--- src/rtl/key_irq_ctrl.sv ---
// key_irq_ctrl: synchronises and debounces user keys, detects accepted edges into
// sticky pending bits, and raises a masked, registered interrupt request.
module key_irq_ctrl #(
    parameter int WIDTH           = 8,
    parameter int DEBOUNCE_CYCLES = 16
) (
    input  logic             clk,
    input  logic             reset,
    input  logic [WIDTH-1:0] pin_in,
    input  logic [1:0]       addr,
    input  logic             we,
    input  logic [31:0]      wd,
    output logic [31:0]      rd,
    output logic             irq
);
    localparam int            CW       = $clog2(DEBOUNCE_CYCLES) + 1;
    localparam logic [CW-1:0] CNT_LAST = CW'(DEBOUNCE_CYCLES - 1);

    logic [WIDTH-1:0] sync1_q, sync2_q;
    logic [WIDTH-1:0] data_q, data_d;
    logic [WIDTH-1:0] mask_q, mask_d;
    logic [WIDTH-1:0] edge_q, edge_d;
    logic [WIDTH-1:0] pend_q, pend_d;
    logic [WIDTH-1:0] accept, set_pend, w1c, wdata;
    logic [CW-1:0]    cnt_q [WIDTH];
    logic [CW-1:0]    cnt_d [WIDTH];
    logic             irq_q, irq_d;

    // Write data above WIDTH has no destination.
    logic unused_wd;
    assign unused_wd = ^wd;
    assign wdata     = wd[WIDTH-1:0];

    always_comb begin
        data_d = data_q;
        accept = '0;
        for (int i = 0; i < WIDTH; i++) begin
            cnt_d[i] = '0;
            if (sync2_q[i] != data_q[i]) begin
                if (cnt_q[i] == CNT_LAST) begin
                    data_d[i] = sync2_q[i];
                    accept[i] = 1'b1;
                end else begin
                    cnt_d[i] = cnt_q[i] + CW'(1);
                end
            end
        end
    end

    always_comb begin
        mask_d = mask_q;
        edge_d = edge_q;
        w1c    = '0;
        if (we) begin
            case (addr)
                2'd1:    mask_d = wdata;
                2'd2:    edge_d = wdata;
                2'd3:    w1c    = wdata;
                default: ;
            endcase
        end
        // Accepted level XOR edge polarity: new 1 with EDGE=0, or new 0 with EDGE=1.
        set_pend = accept & (data_d ^ edge_q);
        pend_d   = (pend_q & ~w1c) | set_pend;
        irq_d    = |(pend_q & mask_q);
    end

    always_comb begin
        case (addr)
            2'd0:    rd = 32'(data_q);
            2'd1:    rd = 32'(mask_q);
            2'd2:    rd = 32'(edge_q);
            default: rd = 32'(pend_q);
        endcase
    end

    always_ff @(posedge clk or posedge reset) begin
        if (reset) begin
            sync1_q <= '0;
            sync2_q <= '0;
            data_q  <= '0;
            mask_q  <= '0;
            edge_q  <= '0;
            pend_q  <= '0;
            irq_q   <= 1'b0;
            for (int i = 0; i < WIDTH; i++) cnt_q[i] <= '0;
        end else begin
            sync1_q <= pin_in;
            sync2_q <= sync1_q;
            data_q  <= data_d;
            mask_q  <= mask_d;
            edge_q  <= edge_d;
            pend_q  <= pend_d;
            irq_q   <= irq_d;
            for (int i = 0; i < WIDTH; i++) cnt_q[i] <= cnt_d[i];
        end
    end

    assign irq = irq_q;

endmodule

--- config.mk ---
export PLATFORM = ihp-sg13g2
export DESIGN_NAME = key_irq_ctrl
export DESIGN_NICKNAME = d
export VERILOG_FILES = /design/src/rtl/key_irq_ctrl.sv
export SDC_FILE = /design/constraint.sdc
export NUM_CORES = 1
export LEC_CHECK = 0
export ABC_AREA = 0
export BUFFER_PORTS_ARGS = -buffer_cell sg13g2_buf_2
export CORE_ASPECT_RATIO = 0.9
export CORE_MARGIN = 25
export CORE_UTILIZATION = 45
export DETAILED_ROUTE_END_ITERATION = 8
export PLACE_DENSITY = 0.65
export SYNTH_ARGS = -nofsm -noshare
export SYNTH_HDL_FRONTEND = slang
export SYNTH_SLANG_ARGS = --single-unit
export TNS_END_PERCENT = 5
--- constraint.sdc ---
create_clock -name clk -period 6.55 [get_ports clk]
set_clock_uncertainty 0.2 [all_clocks]
set_input_delay 1.31 -clock clk [delete_from_list [all_inputs] [get_ports clk]]
set_output_delay 1.31 -clock clk [all_outputs]
set_load 0.02 [all_outputs]
==> reports/results.ini <==
[placed_design]
gp_congestion = 0.525
port_buffers = 29
place_area_mm2 = 0.00732
hpwl_um = 7710
post-place-cells = 374

[layout]
fill_cells = 793
area_growth_pct = 11.6
layout_common_cells = 89 x dfrbpq_1, 37 x nor2_1, 29 x buf_2, 24 x o21ai_1, 24 x tielo
layout-drive-gt1-share_pct = 11.9
final_cell_area_mm2 = 0.00785
final_cells = 404
antenna_cells = 0
postLayoutCoreUtil_pct = 52.8
final_nets = 444
final_common_cell = dfrbpq_1

[pwr]
power_density_mw_per_mm2 = 152
cellLeakagePower_uw = 0.486
irDropWorstVdd_mv = 1.63

[clock_tree]
clockBufferDepth = 2
path_clk_slew_ns = 0.03
clock_latency_ns = 0.34
cts_max_level = 4
clkSinkCount = 89
cts_setup_buffers = 0
numCtsBuffers = 17
cts_tree = built
cts_root_buf = buf_4

[setup_path]
endpoint_kind = output port
path_max_fanout = 7
startpoint_type = input pin
cp-startpoint = addr[1]
worstSetupEndpoint = rd[2]
rrSetupSlack_ns = 5.55
arrival_ns = 2.14
worstReg2RegStart = cnt_q[30]$_DFF_PP0_
crit_required_ns = 5.04
rr_endpoint = data_q[1]$_DFF_PP0_
worstRegToRegCells = 3
path_class = in -> out

[yosys]
seq_area_frac_synth_pct = 62.0
synth_area_per_cell_um2 = 21.1
ys_types = 23
yosys_warnings = 1
netlist_area_mm2 = 0.00703
synth.ff_latch_count = 89
synthFlopType = dfrbpq_1
synth_cells = 333

[floorplan]
die_x_um = 182
coreArea_mm2 = 0.0149
die-area_mm2 = 0.0306
ios = 78
die_h_um = 169
initial_utilization_pct = 47.3
tap-cell-count = 0
row_count = 30

[global_route]
antenna_found_initial = 0
overflow = 0
grt_util_all_layers_pct = 4.68
grt_pass1_wl_um = 16100
grt_pass1_vias = 2493
grt_max_degree = 17

[route]
routed_wl_um = 10200
via_per_inst = 5.78
wl_per_cell_um = 25.2
dr.pass1.iters = 4
vias = 2334
detail-route-antenna-nets = 0
drc = 0
drt-initial-drc-count = 101

[timing]
slew_headroom_pct = 82.2
finalSetupViolations = 0
worst_pin_slew_ns = 0.447
grt_setup_unrepaired = no
hold_slack_ns = -0.00247
drv_fanout = 1
drv_slew = 0
hold_violations = 1
timing.fmax_ghz = 0.274
post-route-min-period_ns = 3.65
finalCritPeriodShare_pct = 55.7
finalSetupTns_ns = 0

[run_status]
outcome = finished, violations left
violations = hold timing, fanout limit

[min_path]
hp-class = reg -> reg
worstHoldPathCells = 0

[run]
cap_violations = 0

metrics by stage:
| step | total power, uW | setup slack (ns) | hold WS, ns |
|---|---|---|---|
| after detailed placement | 882 | 2.89 | -0.0150 |
| final | 1200 | 2.90 | -0.00247 |
| after global routing | 1230 | 2.85 | 0.00493 |
| after floorplan | 859 | 3.29 | -0.0164 |
| after global placement | 879 | 2.89 | -0.0156 |
| after CTS | 1200 | 2.89 | 0.00115 |
metal layers:
metal	wire length, um	vias to the layer above	GRT usage [%]
Metal5	0	-	0
Metal4	71	0	0
Metal3	4780	13	8.09
Metal2	5330	1025	10.9
Metal1	-	1296	-
cell type report:
class / instances / area [um^2] / share of cell area [%]
clock buffers: 17 / 392 / 4.99
clock inverters: 7 / 38.1 / 0.485
inverters: 13 / 70.8 / 0.902
multi-input cells: 201 / 2320 / 29.6
flip-flops and latches: 89 / 4360 / 55.5
tie cells: 24 / 174 / 2.22
repair buffers: 53 / 492 / 6.26
worst min-delay path by stage:
stage / from / to / slack [ns]
floorplan: sync1_q[0]$_DFF_PP0_ / sync2_q[0]$_DFF_PP0_ / -0.02
global placement: sync1_q[7]$_DFF_PP0_ / sync2_q[7]$_DFF_PP0_ / -0.02
detailed placement: sync1_q[3]$_DFF_PP0_ / sync2_q[3]$_DFF_PP0_ / -0.01
CTS: sync1_q[1]$_DFF_PP0_ / sync2_q[1]$_DFF_PP0_ / 0.001
global route: sync1_q[1]$_DFF_PP0_ / sync2_q[1]$_DFF_PP0_ / 0.005
finish: sync1_q[1]$_DFF_PP0_ / sync2_q[1]$_DFF_PP0_ / -0.002
logic make-up after synthesis:
family	share of synthesized area, %
multiplexers	8.47
XOR/XNOR	6.61
buffers and inverters	4.85
flip-flops	62.0
AND/OR/NAND/NOR	13.0
other	0.103
AO/OA/AOI/OAI	4.95
synth_stat cells, types with 3 or more instances:
master / instances / area (um^2)
nand2_1: 17 / 123
o21ai_1: 24 / 218
nand4_1: 9 / 98.0
buf_1: 24 / 174
dfrbpq_1: 89 / 4360
xor2_1: 16 / 232
nor2b_1: 19 / 172
nand3_1: 9 / 81.6
xnor2_1: 16 / 232
mux2_1: 16 / 290
and2_1: 7 / 63.5
or2_1: 8 / 72.6
mux4_1: 8 / 305
inv_1: 13 / 70.8
a22oi_1: 12 / 130
buf_2: 3 / 27.2
nor2_1: 37 / 269
worst max-delay path: stages:
cell and delay [ns]:
buf_2 0.09, buf_1 0.30, mux4_1 0.32, buf_2 0.11
power by group:
| part | switching [uW] | internal, uW |
|---|---|---|
| clock network | 132 | 187 |
| logic | 41.7 | 37.3 |
| registers | 21.2 | 776 |
| total | 195 | 1000 |
state kept, by name, indices dropped and copies added (netlist names):
register and cells:
data_q 8, sync2_q 8, sync1_q 8, mask_q 8, edge_q 8, pend_q 8, irq 1, cnt_q 40
repair_timing:
| item | 4_1_cts | 5_1_grt |
|---|---|---|
| gates resized for setup | 0 | 0 |
| endpoints found under the hold margin | 6 | 0 |
| hold buffers | 6 | 0 |
(Power assumes the default switching activity.)
